===== src/rtl/symbol_text_sched_pkg.sv =====
// rtl/symbol_text_sched_pkg.sv - symbol codes, ASCII constants, FSM states and translation table for symbol_text_sched
package symbol_text_sched_pkg;

  localparam int P_SYMBOL_CODE_WIDTH = 7;
  localparam int P_DEFAULT_COLS      = 40;
  localparam int P_DEFAULT_ROWS      = 15;

  // Symbol codes: 0..9 digits, 10..35 letters, then punctuation, then ENTER.
  localparam logic [7:0] SYM_DIGIT_0  = 8'd0;
  localparam logic [7:0] SYM_LETTER_A = 8'd10;
  localparam logic [7:0] SYM_PLUS     = 8'd36;
  localparam logic [7:0] SYM_MINUS    = 8'd37;
  localparam logic [7:0] SYM_MUL      = 8'd38;
  localparam logic [7:0] SYM_DIV      = 8'd39;
  localparam logic [7:0] SYM_EQUAL    = 8'd40;
  localparam logic [7:0] SYM_COMMA    = 8'd41;
  localparam logic [7:0] SYM_DOT      = 8'd42;
  localparam logic [7:0] SYM_SPACE    = 8'd43;
  localparam logic [7:0] SYM_DQUOTE   = 8'd44;
  localparam logic [7:0] SYM_SQUOTE   = 8'd45;
  localparam logic [7:0] SYM_ENTER    = 8'd46;

  localparam logic [7:0] P_ASCII_DIGIT_0 = 8'h30;
  localparam logic [7:0] P_ASCII_A       = 8'h41;
  localparam logic [7:0] P_ASCII_PLUS    = 8'h2B;
  localparam logic [7:0] P_ASCII_MINUS   = 8'h2D;
  localparam logic [7:0] P_ASCII_MUL     = 8'h2A;
  localparam logic [7:0] P_ASCII_DIV     = 8'h2F;
  localparam logic [7:0] P_ASCII_EQUAL   = 8'h3D;
  localparam logic [7:0] P_ASCII_COMMA   = 8'h2C;
  localparam logic [7:0] P_ASCII_DOT     = 8'h2E;
  localparam logic [7:0] P_ASCII_DQUOTE  = 8'h22;
  localparam logic [7:0] P_ASCII_SQUOTE  = 8'h27;
  localparam logic [7:0] P_ASCII_SPACE   = 8'h20;
  localparam logic [7:0] P_ASCII_UNKNOWN = 8'h3F;

  typedef enum logic [1:0] {
    ST_IDLE  = 2'd0,
    ST_WRITE = 2'd1,
    ST_CLEAR = 2'd2
  } state_e;

  function automatic logic [7:0] symbol_to_ascii(input logic [15:0] code);
    logic [7:0] c;
    logic [7:0] ch;
    c  = code[7:0];
    ch = P_ASCII_UNKNOWN;
    if (code[15:8] == 8'd0) begin
      if (c < SYM_LETTER_A) begin
        ch = P_ASCII_DIGIT_0 + (c - SYM_DIGIT_0);
      end else if (c < SYM_PLUS) begin
        ch = P_ASCII_A + (c - SYM_LETTER_A);
      end else begin
        case (c)
          SYM_PLUS:   ch = P_ASCII_PLUS;
          SYM_MINUS:  ch = P_ASCII_MINUS;
          SYM_MUL:    ch = P_ASCII_MUL;
          SYM_DIV:    ch = P_ASCII_DIV;
          SYM_EQUAL:  ch = P_ASCII_EQUAL;
          SYM_COMMA:  ch = P_ASCII_COMMA;
          SYM_DOT:    ch = P_ASCII_DOT;
          SYM_SPACE:  ch = P_ASCII_SPACE;
          SYM_DQUOTE: ch = P_ASCII_DQUOTE;
          SYM_SQUOTE: ch = P_ASCII_SQUOTE;
          default:    ch = P_ASCII_UNKNOWN;
        endcase
      end
    end
    return ch;
  endfunction

endpackage


===== src/rtl/symbol_text_sched_cursor.sv =====
// rtl/symbol_text_sched_cursor.sv - text_cursor: column/row counters with wrap and row-major address
module text_cursor
  import symbol_text_sched_pkg::*;
#(
  parameter int P_COLS       = P_DEFAULT_COLS,
  parameter int P_ROWS       = P_DEFAULT_ROWS,
  parameter int P_ADDR_WIDTH = 10
) (
  input  logic                        clk_i,
  input  logic                        rst_i,
  input  logic                        advance_i,
  input  logic                        newline_i,
  output logic [$clog2(P_COLS)-1:0]   col_o,
  output logic [$clog2(P_ROWS)-1:0]   row_o,
  output logic                        row_end_o,
  output logic [P_ADDR_WIDTH-1:0]     addr_o,
  output logic [P_ADDR_WIDTH-1:0]     next_base_o
);

  localparam int COL_W = $clog2(P_COLS);
  localparam int ROW_W = $clog2(P_ROWS);
  localparam logic [P_ADDR_WIDTH-1:0] COLS_A = P_ADDR_WIDTH'(P_COLS);

  logic [COL_W-1:0] col_q, col_d;
  logic [ROW_W-1:0] row_q, row_d, row_next;

  assign row_end_o = (col_q == COL_W'(P_COLS - 1));

  always_comb begin
    row_next = (row_q == ROW_W'(P_ROWS - 1)) ? '0 : row_q + ROW_W'(1);
    col_d    = col_q;
    row_d    = row_q;
    if (newline_i || (advance_i && row_end_o)) begin
      col_d = '0;
      row_d = row_next;
    end else if (advance_i) begin
      col_d = col_q + COL_W'(1);
    end
  end

  always_ff @(posedge clk_i or posedge rst_i) begin
    if (rst_i) begin
      col_q <= '0;
      row_q <= '0;
    end else begin
      col_q <= col_d;
      row_q <= row_d;
    end
  end

  // next_base_o is where a row blank starts once the cursor moves down.
  assign addr_o      = P_ADDR_WIDTH'(row_q) * COLS_A + P_ADDR_WIDTH'(col_q);
  assign next_base_o = P_ADDR_WIDTH'(row_next) * COLS_A;
  assign col_o       = col_q;
  assign row_o       = row_q;

endmodule


===== src/rtl/symbol_text_sched.sv =====
// rtl/symbol_text_sched.sv - round-robin symbol writer into VGA text RAM
// Row blanking on new rows is built when SYMBOL_TEXT_SCHED_ROW_CLEAR_EN is defined.
module symbol_text_sched
  import symbol_text_sched_pkg::*;
#(
  parameter int P_SYMBOL_WIDTH = P_SYMBOL_CODE_WIDTH,
  parameter int P_COLS         = P_DEFAULT_COLS,
  parameter int P_ROWS         = P_DEFAULT_ROWS,
  parameter int P_ADDR_WIDTH   = 10
) (
  input  logic                        clk_i,
  input  logic                        rst_i,
  input  logic                        req0_valid_i,
  input  logic                        req1_valid_i,
  input  logic [P_SYMBOL_WIDTH-1:0]   req0_symbol_i,
  input  logic [P_SYMBOL_WIDTH-1:0]   req1_symbol_i,
  output logic                        req0_ready_o,
  output logic                        req1_ready_o,
  output logic                        wr_en_o,
  output logic [P_ADDR_WIDTH-1:0]     wr_addr_o,
  output logic [7:0]                  wr_data_o,
  output logic [$clog2(P_COLS)-1:0]   cursor_col_o,
  output logic [$clog2(P_ROWS)-1:0]   cursor_row_o,
  output logic                        busy_o
);

  state_e                    state_q;
  logic                      last_q;
  logic                      wr_en_q;
  logic [P_ADDR_WIDTH-1:0]   wr_addr_q;
  logic [7:0]                wr_data_q;

  logic                      grant0, grant1, idle, xfer;
  logic [P_SYMBOL_WIDTH-1:0] sel_sym;
  logic                      sel_enter;
  logic                      row_end;
  logic [P_ADDR_WIDTH-1:0]   cur_addr, next_base;

  // last_q holds the most recently granted port; a tie goes to the other one.
  always_comb begin
    grant0 = req0_valid_i && (!req1_valid_i || last_q);
    grant1 = req1_valid_i && (!req0_valid_i || !last_q);
  end

  assign idle         = (state_q == ST_IDLE) && !rst_i;
  assign req0_ready_o = idle && grant0;
  assign req1_ready_o = idle && grant1;
  assign xfer         = req0_ready_o || req1_ready_o;
  assign sel_sym      = grant0 ? req0_symbol_i : req1_symbol_i;
  assign sel_enter    = (sel_sym == P_SYMBOL_WIDTH'(SYM_ENTER));

  text_cursor #(
    .P_COLS       (P_COLS),
    .P_ROWS       (P_ROWS),
    .P_ADDR_WIDTH (P_ADDR_WIDTH)
  ) u_cursor (
    .clk_i       (clk_i),
    .rst_i       (rst_i),
    .advance_i   (state_q == ST_WRITE),
    .newline_i   (xfer && sel_enter),
    .col_o       (cursor_col_o),
    .row_o       (cursor_row_o),
    .row_end_o   (row_end),
    .addr_o      (cur_addr),
    .next_base_o (next_base)
  );

`ifdef SYMBOL_TEXT_SCHED_ROW_CLEAR_EN
  localparam int COL_W = $clog2(P_COLS);
  logic [COL_W-1:0] clr_cnt_q;
`else
  logic unused_clear_sigs;
  assign unused_clear_sigs = row_end ^ (^next_base);
`endif

  always_ff @(posedge clk_i or posedge rst_i) begin
    if (rst_i) begin
      state_q   <= ST_IDLE;
      last_q    <= 1'b1;
      wr_en_q   <= 1'b0;
      wr_addr_q <= '0;
      wr_data_q <= '0;
`ifdef SYMBOL_TEXT_SCHED_ROW_CLEAR_EN
      clr_cnt_q <= '0;
`endif
    end else begin
      case (state_q)
        ST_IDLE: begin
          wr_en_q <= 1'b0;
          if (xfer) begin
            last_q <= grant1;
            if (!sel_enter) begin
              state_q   <= ST_WRITE;
              wr_en_q   <= 1'b1;
              wr_addr_q <= cur_addr;
              wr_data_q <= symbol_to_ascii(16'(sel_sym));
            end
`ifdef SYMBOL_TEXT_SCHED_ROW_CLEAR_EN
            else begin
              state_q   <= ST_CLEAR;
              wr_en_q   <= 1'b1;
              wr_addr_q <= next_base;
              wr_data_q <= P_ASCII_SPACE;
              clr_cnt_q <= '0;
            end
`endif
          end
        end
        ST_WRITE: begin
          state_q <= ST_IDLE;
          wr_en_q <= 1'b0;
`ifdef SYMBOL_TEXT_SCHED_ROW_CLEAR_EN
          if (row_end) begin
            state_q   <= ST_CLEAR;
            wr_en_q   <= 1'b1;
            wr_addr_q <= next_base;
            wr_data_q <= P_ASCII_SPACE;
            clr_cnt_q <= '0;
          end
`endif
        end
`ifdef SYMBOL_TEXT_SCHED_ROW_CLEAR_EN
        ST_CLEAR: begin
          if (clr_cnt_q == COL_W'(P_COLS - 1)) begin
            state_q <= ST_IDLE;
            wr_en_q <= 1'b0;
          end else begin
            clr_cnt_q <= clr_cnt_q + COL_W'(1);
            wr_addr_q <= wr_addr_q + P_ADDR_WIDTH'(1);
          end
        end
`endif
        default: begin
          state_q <= ST_IDLE;
          wr_en_q <= 1'b0;
        end
      endcase
    end
  end

  assign wr_en_o   = wr_en_q;
  assign wr_addr_o = wr_addr_q;
  assign wr_data_o = wr_data_q;
  assign busy_o    = (state_q != ST_IDLE);

endmodule


===== config.mk =====
export PLATFORM = asap7
export DESIGN_NAME = symbol_text_sched
export DESIGN_NICKNAME = d
export VERILOG_FILES = /design/src/rtl/symbol_text_sched_pkg.sv /design/src/rtl/symbol_text_sched_cursor.sv /design/src/rtl/symbol_text_sched.sv
export SDC_FILE = /design/constraint.sdc
export NUM_CORES = 1
export LEC_CHECK = 0
export BUFFER_PORTS_ARGS = -buffer_cell BUFx2_ASAP7_75t_R
export CORE_MARGIN = 2
export CORE_UTILIZATION = 50
export CORNER = WC
export DETAILED_ROUTE_END_ITERATION = 10
export MAX_ROUTING_LAYER = M5
export PLACE_DENSITY_LB_ADDON = 0.3
export SYNTH_ARGS = -nofsm -noshare
export SYNTH_HDL_FRONTEND = slang
export SYNTH_SLANG_ARGS = --single-unit

===== constraint.sdc =====
# times in ps, capacitances in fF
create_clock -name clk_i -period 740 [get_ports clk_i]
set_clock_uncertainty 10 [all_clocks]
set_input_delay 185 -clock clk_i [delete_from_list [all_inputs] [get_ports clk_i]]
set_output_delay 185 -clock clk_i [all_outputs]
set_load 10 [all_outputs]

==> flow_summary.toml, run 1 <==
[run_status]
outcome = "complete, no violations"

[clock_tree]
cts_root_buf = "BUFx2"
htreeDepth = 2
cts_tree = "done"
cts.sinks = 30
postCtsSetupBuffers = 0
ctsHoldBuffers = 0
clk_latency_ps = 76
clkTransAtPathRegs_ps = 47
clk_path_buf_depth = 2
cts-resized-gates = 0
cts_inserted_buffers = 5

[critical_path]
worstPathArrival_ps = 677
path_max_fanout = 22
cp.required_ps = 778
cp-start-kind = "primary input"
reg2regPathDepth = 7
endpoint_kind = "flop"
crit_type = "primary input to flop"
r2r-end = "wr_addr_o[7]"
r2r-start = "last_q"
reg2reg_slack_ps = 114

[detailed_routing]
vias = 2798
via_per_inst = 6.584
drtIter0Drc = 124
routed_wl_um = 763
dr.pass1.iters = 3
drtAntennaViolNets = 0
wl_per_cell_um = 1.795
drc = 0

[floorplan]
die_y_um = 12.73
rows = 31
core_um2 = 72.32
io-pin-count = 50
start_util_pct = 52.64
die_x_um = 12.73
die_area_um2 = 161.9

[finish]
areaGrowthSynthToFinish_pct = 14.29
drive_gt1_share_pct = 39.94
antennaDiodeCount = 0
ff_latch_area_um2 = 11.37
finalNetCount = 382
layout_commonest_cell = "BUFx2"
multi_input_area_um2 = 22.41
n_fill_cell = 444
layout_common_cells = "BUFx2, INVx1, DFFASRHQNx1, TIEHIx1, OA21x2"

[global_route]
grt_max_degree = 31
grt_use_total_pct = 7.455
grt_pass1_wl_um = 1243
grt_pass1_vias = 2514
grt_overflow = 0

[yosys]
syn_inst = 297
synth_area_um2 = 38.07
synth_comb_area_leader = "compound AO/OA/AOI/OAI gates"
synth-seq-cells = 30
synth_fa_ha_area_share_pct = 1.762
synth_area_per_cell_um2 = 0.1282
ys_warn_count = 1
ys_types = 49
synthArstFlopShare_pct = 100.0
ys.flop_type = "DFFASRHQNx1"
yosys.area_share.simple_pct = 24.21
yosysSeqAreaShare_pct = 29.87
synth-xor-area-share_pct = 2.528
synth_compound_area_share_pct = 30.37

[sta]
finalHoldViolCount = 0
worst-slew-pin-transition_ps = 202.1
setup_viol = 0
finalSetupTns_ps = 0
rsz0062_at_grt = "false"
min_period_ps = 639.5
finalWorstSetupSlack_ps = 100.5
fmax_ghz = 1.564
period_share_pct = 86.42
slew_headroom_pct = 36.84
slew_violations = 0

[placement]
dp_hpwl_um = 634.3
place_ws_ps = 18.66
portBuffers = 48
gp_congestion = 0.5896

[hold_path]
min_from = "wr_addr_o[8]"
min_to = "wr_addr_o[8]"
hold_class = "flop to flop"
holdPathStages = 1

[power_and_ir_drop]
p_per_area_mw_per_mm2 = 4933
p_leak_nw = 424.2
ir_worst_vdd_mv = 1.420

[run]
cap_violations = 0
-- synthesized netlist by cell type (5+ instances only) --
cell / count / share of area (%)
AND3x1: 16 / 3.7
OR5x1: 5 / 1.5
NOR2x1: 10 / 2.3
NAND2x1: 16 / 3.7
OR3x1: 8 / 1.8
OA21x2: 20 / 5.4
XNOR2x2: 5 / 2.1
OAI21x1: 12 / 3.7
AOI21x1: 5 / 1.5
OR4x1: 5 / 1.3
DFFASRHQNx1: 30 / 30
AO21x1: 16 / 3.7
OA211x2: 13 / 4.0
BUFx2: 13 / 2.5
INVx1: 41 / 4.7
OR2x2: 9 / 2.1
AND2x2: 13 / 3.0
AO221x1: 5 / 1.9
-- cells by family after synthesis --
group	after synthesis
simple gates	96
compound gates	93
buf+inv	66
flops	30
xor+xnor	6
fa+ha+maj	4
other cells	2
-- how the worst max path moves through the flow --
| stage | slack (ps) | end | cells past startpoint | from |
|---|---|---|---|---|
| 5_1_grt | 87 | wr_addr_o[7] | 8 | req0_valid_i |
| 3_5_place_dp | 19 | wr_addr_o[7] | 8 | req0_valid_i |
| 6_report | 100 | wr_addr_o[7] | 8 | req0_valid_i |
| 2_1_floorplan | 32 | req1_ready_o | 4 | rst_i |
| 3_3_place_gp | 33 | wr_data_o[3] | 8 | req0_valid_i |
| 4_1_cts | 104 | wr_data_o[3] | 8 | req0_valid_i |
-- report_power, final --
| group | switching (mW) | internal, mW | total, mW |
|---|---|---|---|
| Combinational | 0.0843 | 0.0444 | 0.129 |
| Sequential | 0.00724 | 0.0503 | 0.0576 |
| Clock | 0.0133 | 0.0147 | 0.0280 |
| Total | 0.105 | 0.109 | 0.215 |
-- state kept, by name, indices dropped and copies added (netlist names) --
register and count:
u_cursor.row_o 4, state_q 1, wr_en_o 1, u_cursor.col_o 6, wr_addr_o 10, last_q 1
wr_data_o 7
-- worst max-delay path, stage by stage --
cell	delay [ps]
BUFx2	47
INVx2	55
OR5x1	92
AOI22x1	47
AO21x2	83
INVx2	82
NAND2x1	41
OA21x2	37
-- routing by layer --
| metal | vias to the layer above | wire length, µm | track usage (%) |
|---|---|---|---|
| M1 | 1128 | - | - |
| M2 | 1501 | 311 | 13.57 |
| M3 | 147 | 346 | 10.38 |
| M4 | 22 | 77 | 2.160 |
| M5 | 0 | 29 | 1.915 |
| M6 | 0 | 0 | - |
| M7 | - | 0 | - |
-- per-stage QoR --
stage          hold slack, ps  util, %  power [mW]  area (µm²)  cells
2_1_floorplan           69.05        -      0.1724       39.34    326
3_3_place_gp            72.47    58.99      0.1876       42.66    417
3_5_place_dp            73.83    58.99      0.1887       42.66    417
4_1_cts                 72.68    60.16      0.2159       43.51    425
5_1_grt                 76.35    60.16      0.2226       43.51    425
6_report                71.50    60.16      0.2146       43.51    425
-- area by class of cell --
type | count | area share (%)
Clock inverter | 1 | 0.1676
Tap cell | 62 | 4.155
Tie cell | 31 | 3.117
Inverter | 43 | 4.424
Clock buffer | 7 | 1.776
Timing Repair Buffer | 52 | 8.713
Multi-Input combinational cell | 199 | 51.51
Sequential cell | 30 | 26.14
Note: power is estimated with default switching activity, not from simulation.
==> run 2: changes to the inputs <==
--- a/config.mk
+++ b/config.mk
@@ -5,6 +5,7 @@
 export SDC_FILE = /design/constraint.sdc
 export NUM_CORES = 1
 export LEC_CHECK = 0
+export ABC_AREA = 1
 export BUFFER_PORTS_ARGS = -buffer_cell BUFx2_ASAP7_75t_R
 export CORE_MARGIN = 2
 export CORE_UTILIZATION = 50
==> run 2 against run 1 <==
  * Clock power fell by 1%
  * Routed wire length shrank 6.7%
  * Die area rose by 5.6%
  * Core utilization is 2.4 points lower
  * First-iteration DRC count is 80% lower
  * Hold slack improved by 0.85 ps
  * Register-to-register slack better by 35 ps
  * Synthesized cell count up 8.4%
  * Critical endpoint is now req1_ready_o
  * Critical path depth is 4 lower
  * Largest power group unchanged
==> flow_summary.toml, run 2 <==
[finish]
largest_reg_flops = 10
finalNetCount = 409
layout_common_cells = "BUFx2, INVx1, OAI21x1"
antennaDiodeCount = 0
areaGrowthSynthToFinish_pct = 12.67
drive_gt1_share_pct = 29.74
n_fill_cell = 461
fin_cells = 456
layout_commonest_cell = "BUFx2"

[placement]
portBuffers = 48
dp_hpwl_um = 600.1
numPlacedInstances = 448
gp_congestion = 0.6248

[floorplan]
die_x_um = 13.08
io-pin-count = 50
start_util_pct = 51.26
core_um2 = 80.35
die_area_um2 = 171.0
die_y_um = 13.08
rows = 33

[hold_path]
hold_class = "flop to flop"
holdPathStages = 1
min_to = "wr_addr_o[8]"
min_from = "wr_addr_o[8]"

[sta]
finalSetupTns_ps = 0
period_share_pct = 87.99
fmax_ghz = 1.536
slew_headroom_pct = 34.10
min_period_ps = 651.1
finalHoldViolCount = 0
worst-slew-pin-transition_ps = 210.9
rsz0062_at_grt = "false"
setup_viol = 0
slew_violations = 0

[global_route]
grt_use_total_pct = 6.969
grt_max_degree = 31
grt_pass1_vias = 2567
grt_pass1_wl_um = 1193
grt_overflow = 0

[yosys]
synth-seq-cells = 30
synthTopCellsByArea = "DFFASRHQNx1, NAND3x1, OAI21x1"
synth_area_per_cell_um2 = 0.1279
synth_area_um2 = 41.19
syn_inst = 322
yosysSeqAreaShare_pct = 27.61
synth.most_common_cell = "INVx1"
yosys.area.top_type_share_pct = 27.61
synthArstFlopShare_pct = 100.0
ys.flop_type = "DFFASRHQNx1"
yosys-top-cells-count = "INVx1, OAI21x1, DFFASRHQNx1, NAND2x1, NOR2x1"
ys_types = 31
yosys.area.top_type = "DFFASRHQNx1"
ys_warn_count = 1

[clock_tree]
cts.sinks = 30
clk_latency_ps = 77
postCtsSetupBuffers = 0
cts_root_buf = "BUFx2"
ctsHoldBuffers = 0
cts_tree = "done"
htreeDepth = 2
cts_inserted_buffers = 5
cts-resized-gates = 0
clk_path_buf_depth = 2
clkTransAtPathRegs_ps = 47

[critical_path]
crit_type = "primary input to output pin"
cp-start-kind = "primary input"
worstPathArrival_ps = 456
reg2reg_slack_ps = 149
startpoint = "req0_valid_i"
r2r-end = "u_cursor.col_o[0]"
r2r-start = "last_q"
cp.required_ps = 545
path_max_fanout = 15
endpoint_kind = "output pin"
reg2regPathDepth = 10

[run]
cap_violations = 0

[power_and_ir_drop]
p_leak_nw = 453.2
p_per_area_mw_per_mm2 = 5231
ir_worst_vdd_mv = 1.708

[detailed_routing]
vias = 2610
via_per_inst = 5.724
drtAntennaViolNets = 0
dr.pass1.iters = 2
routed_wl_um = 712
drtIter0Drc = 25
wl_per_cell_um = 1.561
drc = 0

[run_status]
outcome = "complete, no violations"
## run 2: changes by cell type after synthesis, moves of 7 or more
cell,change
NOR2x1,+19
XOR2x2,+11
AND3x1,-11
OA211x2,-11
INVx1,+12
OA21x2,-14
NAND2x2,+12
OR2x2,-9
NAND3x1,+28
AOI21x1,+7
NAND2x1,+13
OAI21x1,+21
## run 2: power breakdown
group / leakage (nW) / total (mW) / internal, mW / switching (mW)
logic: 372 / 0.152 / 0.0488 / 0.103
clock network: 13.2 / 0.0276 / 0.0144 / 0.0132
registers: 68.2 / 0.0630 / 0.0522 / 0.0108
total: 453 / 0.243 / 0.115 / 0.127
## run 2: cell type report
type | count | area (µm²) | share of cell area, %
multi-input cells | 209 | 24.29 | 52.34
inverters | 60 | 2.829 | 6.095
repair buffers | 52 | 3.820 | 8.231
well taps | 66 | 1.925 | 4.147
flip-flops and latches | 30 | 11.37 | 24.51
tie cells | 31 | 1.356 | 2.922
clock buffers | 8 | 0.8165 | 1.759
## run 2: kinds of logic after synthesis
group / share of synthesized area, %
compound gates: 18.12
simple gates: 34.80
other cells: 0.2124
xor+xnor: 5.062
fa+ha+maj: 0.9912
flops: 27.61
buf+inv: 13.20
## run 2: stage by stage
stage          util, %  worst slack (ps)  hold WS [ps]  power (mW)  instance area (µm²)
3_5_place_dp     56.74             26.82         73.13      0.2179                45.59
5_1_grt          57.76             80.85         73.94      0.2527                46.41
6_report         57.76             88.89         72.35      0.2428                46.41
4_1_cts          57.76             88.49         72.52      0.2450                46.41
2_1_floorplan        -             135.1         69.04      0.2010                42.46
3_3_place_gp     56.74             37.89         72.07      0.2166                45.59
## run 2: per-layer routing
layer / global-route usage (%) / part of all wire [%] / up-vias / routed length, µm
M1: - / - / 1095 / -
M2: 11.54 / 38 / 1388 / 274
M3: 10.50 / 47 / 97 / 335
M4: 2.109 / 9.8 / 30 / 70
M5: 1.967 / 4.5 / 0 / 32
M6: - / 0 / 0 / 0
M7: - / 0 / - / 0
## run 2: critical path, cell delays in order
cell and delay, ps:
BUFx2 78, INVx4 59, OA211x2 72, BUFx2 59
## run 2: worst max path at each step
stage	to	slack, ps	depth (start not counted)
5_1_grt	req1_ready_o	81	4
3_3_place_gp	u_cursor.col_o[0]	38	12
3_5_place_dp	u_cursor.col_o[0]	27	12
2_1_floorplan	wr_addr_o[3]	135	9
6_report	req1_ready_o	89	4
4_1_cts	req1_ready_o	88	4
==> run 3: changes to the inputs <==
--- a/config.mk
+++ b/config.mk
@@ -13,6 +13,7 @@
 export DETAILED_ROUTE_END_ITERATION = 10
 export MAX_ROUTING_LAYER = M5
 export PLACE_DENSITY_LB_ADDON = 0.3
+export RECOVER_POWER = 50
 export SYNTH_ARGS = -nofsm -noshare
 export SYNTH_HDL_FRONTEND = slang
 export SYNTH_SLANG_ARGS = --single-unit
==> run 3 against run 2 <==
  * Via count unchanged
  * Critical path depth unchanged
  * Largest cell class unchanged
  * First-iteration DRC count unchanged
  * Register-to-register slack about the same
  * Sequential power about the same
  * The run now ends with slew limit unresolved
  * Hold slack unchanged
  * Die area unchanged
==> flow_summary.toml, run 3 (synthesized netlist as in run 2, its figures left out) <==
[clock_tree]
cts-resized-gates = 0
clk_path_buf_depth = 2
htreeDepth = 2
cts_inserted_buffers = 5
cts_root_buf = "BUFx2"
clkTransAtPathRegs_ps = 47
cts_tree = "done"
postCtsSetupBuffers = 0
clk_latency_ps = 77
cts.sinks = 30
ctsHoldBuffers = 0

[finish]
stdcell_area_um2 = 46.39
final_core_util_pct = 57.74
n_fill_cell = 462
layout_common_cells = "BUFx2, INVx1, OAI21x1"
finalNetCount = 409
antennaDiodeCount = 0
drive_gt1_share_pct = 29.49
layout_commonest_cell = "BUFx2"
areaGrowthSynthToFinish_pct = 12.64
largest_reg_flops = 10

[power_and_ir_drop]
switching_share_pct = 52.29
p_per_area_mw_per_mm2 = 5234
combPwrFrac_pct = 62.7
p_total_uw = 242.8
pwr-share-clk_pct = 11.4
p_sw_uw = 127.0
p_int_uw = 115.4
ir_worst_vdd_mv = 1.708
seq_power_share_pct = 26.0
p_leak_nw = 452.8

[critical_path]
r2r-end = "u_cursor.col_o[0]"
crit_chain = "BUFx2 > INVx4 > OA211x2 > BUFx2"
worstPathArrival_ps = 456
endpoint_kind = "output pin"
crit_slowest_cell = "BUFx2"
cp-start-kind = "primary input"
r2r-start = "last_q"
worst_path_most_repeated_cell = "BUFx2"
path_max_fanout = 15
reg2reg_slack_ps = 149
crit_type = "primary input to output pin"
slowest_delay_ps = 78
cp.required_ps = 545
reg2regPathDepth = 10

[floorplan]
die_area_um2 = 171.0
die_y_um = 13.08
die_x_um = 13.08
core_um2 = 80.35
start_util_pct = 51.26
io-pin-count = 50
rows = 33

[detailed_routing]
wl_per_cell_um = 1.561
drtIter0Drc = 25
via_per_inst = 5.724
routed_wl_um = 712
drc = 0
vias = 2610
drtAntennaViolNets = 0
dr.pass1.iters = 2

[global_route]
m2_usage_pct = 11.54
gr-usage-m3_pct = 10.50
grt.busiest_layer = "M2"
grt_pass1_wl_um = 1193
grt_overflow = 0
gr-usage-m4_pct = 2.109
grt_max_degree = 31
grt_pass1_vias = 2567
grt_use_total_pct = 6.969

[hold_path]
holdPathStages = 1
min_to = "wr_addr_o[8]"
min_from = "wr_addr_o[8]"
hold_class = "flop to flop"

[placement]
gp_congestion = 0.6248
portBuffers = 48
post_dp_cell_area_um2 = 45.59
dp_hpwl_um = 600.1

[sta]
finalHoldViolCount = 0
setup_viol = 0
whs_ps = 72.35
fmax_ghz = 1.536
rsz0062_at_grt = "false"
finalSetupTns_ps = 0
slew_violations = 31
worst-slew-pin-transition_ps = 407.5
slew_headroom_pct = -27.35
period_share_pct = 87.99
min_period_ps = 651.1

[run_status]
violations = "slew limit"
outcome = "finished with violations"

[run]
cap_violations = 0
==> run 3: cell count changes in the layout (fill, tap and decap cells not counted) <==
| cell | delta |
|---|---|
| INVx2 | -1 |
| INVx1 | +1 |
==> run 3: final cells by class <==
class,count,area (µm²),share of cell area [%]
Clock buffer,8,0.8165,1.760
Tie cell,31,1.356,2.923
Tap cell,66,1.925,4.148
Sequential cell,30,11.37,24.51
Multi-Input combinational cell,209,24.29,52.36
Inverter,60,2.814,6.065
Timing Repair Buffer,52,3.820,8.234
==> run 3: stage by stage <==
stage | worst slack [ps] | cells
floorplan | 135.1 | 351
global placement | 37.89 | 448
detailed placement | 26.82 | 448
CTS | 88.49 | 456
global route | 80.85 | 456
finish | 88.89 | 456
==> run 3: worst max-delay path, delay by kind of cell <==
family | cells | cell delay (ps)
AO/OA/AOI/OAI | 1 | 72
buffers and inverters | 3 | 197
==> run 3: worst max path at each step <==
stage,startpoint,end,slack (ps),cells after the start
floorplan,req0_valid_i,wr_addr_o[3],135,9
global placement,req0_valid_i,u_cursor.col_o[0],38,12
detailed placement,req0_valid_i,u_cursor.col_o[0],27,12
CTS,req0_valid_i,req1_ready_o,88,4
global route,req0_valid_i,req1_ready_o,81,4
finish,req0_valid_i,req1_ready_o,89,4
==> run 3: power groups by stage <==
stage               logic (mW)  clock network (mW)  registers [mW]
detailed placement       0.154                   0          0.0643
floorplan                0.142                   0          0.0594
CTS                      0.154              0.0280          0.0631
finish                   0.152              0.0276          0.0631
global placement         0.152                   0          0.0641
global route             0.159              0.0291          0.0642
==> run 3: routing by layer <==
metal / part of all wire (%) / wire (µm)
M7: 0 / 0
M6: 0 / 0
M3: 47 / 335
M5: 4.5 / 32
M2: 38 / 274
M4: 9.8 / 70
